`src/rtl/spi_sclk_gen.sv`:
```
// SPI serial-clock generator: divides clk_50 by a latched ratio and emits a burst of nbits SCLK periods
// with edge strobes. Optional SPI_SCLK_ODD_DUTY_EN advances the leading edge half a cycle for odd ratios.
module spi_sclk_gen #(
  parameter int DIV_W = 8,
  parameter int CNT_W = 6
) (
  input  logic             clk_50,
  input  logic             rst,
  input  logic [DIV_W-1:0] div,
  input  logic             cpol,
  input  logic             cpha,
  input  logic [CNT_W-1:0] nbits,
  input  logic             start,
  input  logic             abort,
  output logic             sclk,
  output logic             busy,
  output logic             lead_stb,
  output logic             trail_stb,
  output logic             sample_stb,
  output logic             shift_stb,
  output logic             done
);

  localparam logic [0:0] IDLE = 1'b0;
  localparam logic [0:0] RUN  = 1'b1;

  logic [0:0]       state_reg, state_next;
  logic [DIV_W-1:0] ph_reg, ph_next;
  logic [CNT_W-1:0] bc_reg, bc_next;
  logic [DIV_W-1:0] div_l_reg, div_l_next;
  logic             cpol_l_reg, cpol_l_next;
  logic             cpha_l_reg, cpha_l_next;
  logic [CNT_W-1:0] nbits_l_reg, nbits_l_next;
  logic             sclk_reg, sclk_next;
  logic             lead_reg, lead_next;
  logic             trail_reg, trail_next;
  logic             done_reg, done_next;
  logic             sample_reg, sample_next;
  logic             shift_reg, shift_next;

  logic [DIV_W-1:0] half_len;
  logic [DIV_W-1:0] low_len;
  logic [DIV_W-1:0] ph_inc;
  logic [CNT_W:0]   bc_inc;
  logic             wrap;

  // Idle (cpol) phase takes the extra cycle of an odd ratio.
  assign half_len = div_l_reg >> 1;
  assign low_len  = div_l_reg - half_len;
  assign ph_inc   = ph_reg + DIV_W'(1);
  assign bc_inc   = {1'b0, bc_reg} + (CNT_W+1)'(1);
  assign wrap     = (ph_reg == div_l_reg - DIV_W'(1));

  always_comb begin
    state_next   = state_reg;
    ph_next      = ph_reg;
    bc_next      = bc_reg;
    div_l_next   = div_l_reg;
    cpol_l_next  = cpol_l_reg;
    cpha_l_next  = cpha_l_reg;
    nbits_l_next = nbits_l_reg;
    sclk_next    = cpol_l_reg;
    lead_next    = 1'b0;
    trail_next   = 1'b0;
    done_next    = 1'b0;
    case (state_reg)
      IDLE: begin
        if (start && !abort && (nbits != '0)) begin
          state_next   = RUN;
          ph_next      = '0;
          bc_next      = '0;
          div_l_next   = (div < DIV_W'(2)) ? DIV_W'(2) : div;
          cpol_l_next  = cpol;
          cpha_l_next  = cpha;
          nbits_l_next = nbits;
          sclk_next    = cpol;
        end
      end
      default: begin
        if (abort) begin
          state_next = IDLE;
        end else if (wrap) begin
          ph_next    = '0;
          bc_next    = bc_inc[CNT_W-1:0];
          trail_next = 1'b1;
          if (bc_inc == {1'b0, nbits_l_reg}) begin
            state_next = IDLE;
            done_next  = 1'b1;
          end
        end else begin
          ph_next = ph_inc;
          if (ph_inc >= low_len) sclk_next = ~cpol_l_reg;
          if (ph_inc == low_len) lead_next = 1'b1;
        end
      end
    endcase
    sample_next = cpha_l_reg ? trail_next : lead_next;
    shift_next  = cpha_l_reg ? lead_next  : trail_next;
  end

  always_ff @(posedge clk_50) begin
    if (rst) begin
      state_reg   <= IDLE;
      ph_reg      <= '0;
      bc_reg      <= '0;
      div_l_reg   <= DIV_W'(2);
      cpol_l_reg  <= 1'b0;
      cpha_l_reg  <= 1'b0;
      nbits_l_reg <= '0;
      sclk_reg    <= 1'b0;
      lead_reg    <= 1'b0;
      trail_reg   <= 1'b0;
      done_reg    <= 1'b0;
      sample_reg  <= 1'b0;
      shift_reg   <= 1'b0;
    end else begin
      state_reg   <= state_next;
      ph_reg      <= ph_next;
      bc_reg      <= bc_next;
      div_l_reg   <= div_l_next;
      cpol_l_reg  <= cpol_l_next;
      cpha_l_reg  <= cpha_l_next;
      nbits_l_reg <= nbits_l_next;
      sclk_reg    <= sclk_next;
      lead_reg    <= lead_next;
      trail_reg   <= trail_next;
      done_reg    <= done_next;
      sample_reg  <= sample_next;
      shift_reg   <= shift_next;
    end
  end

`ifdef SPI_SCLK_ODD_DUTY_EN
  logic early_reg;

  // Raised mid-cycle before a leading edge so the active level starts half a cycle early.
  always_ff @(negedge clk_50) begin
    if (rst) early_reg <= 1'b0;
    else     early_reg <= lead_next & div_l_reg[0];
  end

  assign sclk = (early_reg && state_reg == RUN) ? ~cpol_l_reg : sclk_reg;
`else
  assign sclk = sclk_reg;
`endif

  assign busy       = (state_reg == RUN);
  assign lead_stb   = lead_reg;
  assign trail_stb  = trail_reg;
  assign sample_stb = sample_reg;
  assign shift_stb  = shift_reg;
  assign done       = done_reg;

endmodule

```
`config.mk`:
```
export PLATFORM = ihp-sg13g2
export DESIGN_NAME = spi_sclk_gen
export DESIGN_NICKNAME = d
export VERILOG_FILES = /design/src/rtl/spi_sclk_gen.sv
export SDC_FILE = /design/constraint.sdc
export NUM_CORES = 1
export LEC_CHECK = 0
export BUFFER_PORTS_ARGS = -buffer_cell sg13g2_buf_2
export CORE_MARGIN = 30
export CORE_UTILIZATION = 55
export DETAILED_ROUTE_END_ITERATION = 8
export GPL_TIMING_DRIVEN = 0
export PLACE_DENSITY = 0.84
export SYNTH_ARGS = -nofsm -noshare
export SYNTH_HDL_FRONTEND = slang
export SYNTH_SLANG_ARGS = --single-unit
```
`constraint.sdc`:
```
create_clock -name clk_50 -period 3 [get_ports clk_50]
set_clock_uncertainty 0.2 [all_clocks]
set_input_delay 0.3 -clock clk_50 [delete_from_list [all_inputs] [get_ports clk_50]]
set_output_delay 0.3 -clock clk_50 [all_outputs]
set_load 0.05 [all_outputs]
```
==> flow_summary.yaml <==
run_status:
  outcome: "completed"
min_path:
  worstHoldStart: "cpha"
  min_path_cells: 3
  min_path_type: "in -> reg"
  hold_end: "cpha_l_reg"
routing:
  first_pass_iters: 4
  wl_per_cell_um: 23.0
  drc: 0
  drtIter0Drc: 298
  ant_nets: 0
  vias: 2828
  vias_per_cell: 6.13
  drt_wl_total_mm: 10.6
sta:
  slew_viol_final: 0
  fanout_violations: 0
  setup_viol: 0
  rsz0062_at_grt: "false"
  post-route-period-util_pct: 82.3
  post-route-min-period_ns: 2.47
  max_freq_mhz: 405
  timing.slew.headroom_pct: 86.2
  worst-slew-pin-transition_ns: 0.347
  fin_tns_setup_ns: 0
  final_hold_viol_count: 0
placed_design:
  dp_hpwl_mm: 8.57
  place_congestion: 0.508
  portBuffers: 26
die:
  dieArea_um2: 24700
  core-area_um2: 9120
  start_util_pct: 56.8
  die_w_um: 157
  io_pins: 27
  placementRows: 25
  taps: 0
  die_y_um: 157
power:
  comb_power_share_pct: 11.8
  p_leak_uw: 0.222
  power_density_nw_per_um2: 174
  p_int_uw: 846
  pwr-share-seq_pct: 65.9
  p_sw_share_pct: 18.7
  pwr-share-clk_pct: 22.3
  peakVddDrop_v: 0.00221
  switchingPower_uw: 195
  total_power_uw: 1040
worst_setup_path:
  worstPathMaxFanout: 8
  r2r_end: "sclk"
  end_kind: "flip-flop"
  worstPathRequired_ns: 2.91
  arrival_ns: 2.38
  cp_slowest_cell: "nand4_1"
  rr_worst_depth: 13
  critPathLaunch: "ph_reg[1]"
  reg2reg_from: "ph_reg[1]"
  r2r_slack_ns: 0.53
  crit_path_start_kind: "flip-flop"
  max_stage_delay_ns: 0.29
  cp_cell_sequence: "buf_8 -> buf_1 -> nand4_1 -> buf_4 -> buf_1 -> mux2_1 -> o21ai_1 -> nor4_2 -> o21ai_1 -> a221oi_1 -> nor4_2 -> mux2_1 -> nor2b_1"
  crit_type: "reg -> reg"
synth:
  synth_area_per_cell_um2: 14.2
  ys_seq_elements: 37
  ys_warn_count: 1
  ys_types: 38
  yosysSeqAreaShare_pct: 35.0
  syn_inst: 365
  syn_area_um2: 5180
final_layout:
  fillers: 495
  area_growth_syn_to_layout_pct: 15.5
  fin_nets: 480
  drive_gt1_share_pct: 13.2
  diodes: 0
global_routing:
  grt.total_usage_pct: 6.05
  grt_pass1_vias: 2801
  antenna_found_initial: 0
  grt_max_degree: 9
  grt_pass1_wl_mm: 17.0
  grt_overflow_total: 0
clocking:
  clockBufferDepth: 2
  clk_pin_slew_ns: 0.04
  hold_buffers: 0
  cts.root.buffer_cell: "buf_4"
  htreeDepth: 3
  clkSinkCount: 37
  cts_inserted_buffers: 9
  clock_latency_ns: 0.23
  cts_setup_buffers: 0
  cts_resized: 0
  cts_tree: "built"
flow_run:
  cap_violations: 0
==> placed cells by master (no fill, tap or decap), drive strengths merged <==
cell	synthesis	layout
a221oi	4	4
a21o	5	5
o21ai	21	21
nand3	13	13
nor2b	12	12
or4	2	2
xnor2	7	7
a21oi	32	32
dlygate4sd2	1	1
nand2	47	47
or2	11	11
tiehi	1	37
and2	6	6
and4	5	5
nand3b	4	4
or3	2	2
nor4	11	11
nand4	4	4
nand2b	12	12
inv	10	13
dfrbpq	37	37
a22oi	14	14
nor3	24	24
and3	6	6
xor2	9	9
buf	23	80
mux2	12	12
nor2	30	30
==> power by group through the flow <==
stage	Combinational, µW	Clock [µW]	Sequential, µW
floorplan	81.2	0	696
global placement	112	0	694
detailed placement	121	0	694
CTS	122	239	686
global route	135	259	686
finish	123	232	686
==> stage by stage <==
stage          cell area, µm²  util (%)  hold slack [ns]  cells  setup slack [ns]
2_1_floorplan            5440         -           0.0842    401              1.16
3_3_place_gp             5680      62.2           0.0976    427             0.942
3_5_place_dp             5840      64.0            0.103    449             0.588
4_1_cts                  5980      65.6           0.0230    461             0.565
5_1_grt                  5980      65.6          0.00984    461             0.395
6_report                 5980      65.6           0.0365    461             0.531
==> how the worst max path moves through the flow <==
stage / cells past startpoint / slack, ns / endpoint
finish: 13 / 0.53 / sclk
global placement: 10 / 0.94 / sclk
detailed placement: 13 / 0.59 / sclk
global route: 13 / 0.40 / sclk
CTS: 13 / 0.56 / sclk
floorplan: 11 / 1.16 / sclk
==> layer usage <==
| metal | global-route usage (%) | vias up | wire [µm] |
|---|---|---|---|
| Metal3 | 9.66 | 94 | 4610 |
| Metal4 | 0.0932 | 3 | 547 |
| Metal2 | 15.0 | 1265 | 5410 |
| Metal1 | - | 1466 | - |
| Metal5 | 0 | - | 21 |
==> synth_stat cells (all sizes together) <==
| cell type | count | area share [%] |
|---|---|---|
| a221oi | 4 | 1.1 |
| or4 | 2 | 0.56 |
| nor2 | 30 | 4.2 |
| o21ai | 21 | 3.7 |
| and3 | 6 | 1.5 |
| a21oi | 32 | 5.6 |
| inv | 10 | 1.1 |
| xor2 | 9 | 2.5 |
| and4 | 5 | 1.4 |
| xnor2 | 7 | 2.0 |
| nand3 | 13 | 2.3 |
| mux2 | 12 | 4.3 |
| or2 | 11 | 2.0 |
| nand3b | 4 | 0.98 |
| dfrbpq | 37 | 35 |
| tiehi | 1 | 0.14 |
| a22oi | 14 | 2.9 |
| or3 | 2 | 0.49 |
| and2 | 6 | 1.1 |
| nand4 | 4 | 0.84 |
| nand2b | 12 | 2.1 |
| nor4 | 11 | 2.9 |
| nand2 | 47 | 6.6 |
| a21o | 5 | 1.2 |
| nor3 | 24 | 4.3 |
| nor2b | 12 | 2.2 |
| dlygate4sd2 | 1 | 0.28 |
| buf | 23 | 6.7 |
==> critical path: cells and delay by family, from the launching register on <==
kind	cells	cell delay, ns
compound gates	3	0.37
buf+inv	4	0.55
flops	1	0.20
mux	2	0.34
simple gates	4	0.70
==> cell families (layout without fill, tap and decap cells) <==
| logic type | Yosys count | count (layout) | share of synthesized area, % |
|---|---|---|---|
| AO/OA/AOI/OAI | 76 | 76 | 14.6 |
| XOR/XNOR | 16 | 16 | 4.49 |
| buffers and inverters | 34 | 94 | 8.06 |
| flip-flops | 37 | 37 | 35.0 |
| multiplexers | 12 | 12 | 4.31 |
| other | 1 | 37 | 0.140 |
| AND/OR/NAND/NOR | 189 | 189 | 33.4 |
==> cell type report <==
class                   instances  area [µm²]  area share [%]
plain buffers                  24         363            6.07
clock buffers                   9         131            2.18
clock inverters                 3        16.3           0.273
inverters                      10        54.4           0.910
multi-input cells             293        2940            49.2
flip-flops and latches         37        1810            30.3
tie cells                      37         269            4.49
repair buffers                 48         396            6.61
No activity file was read; power rests on OpenSTA's default activity.
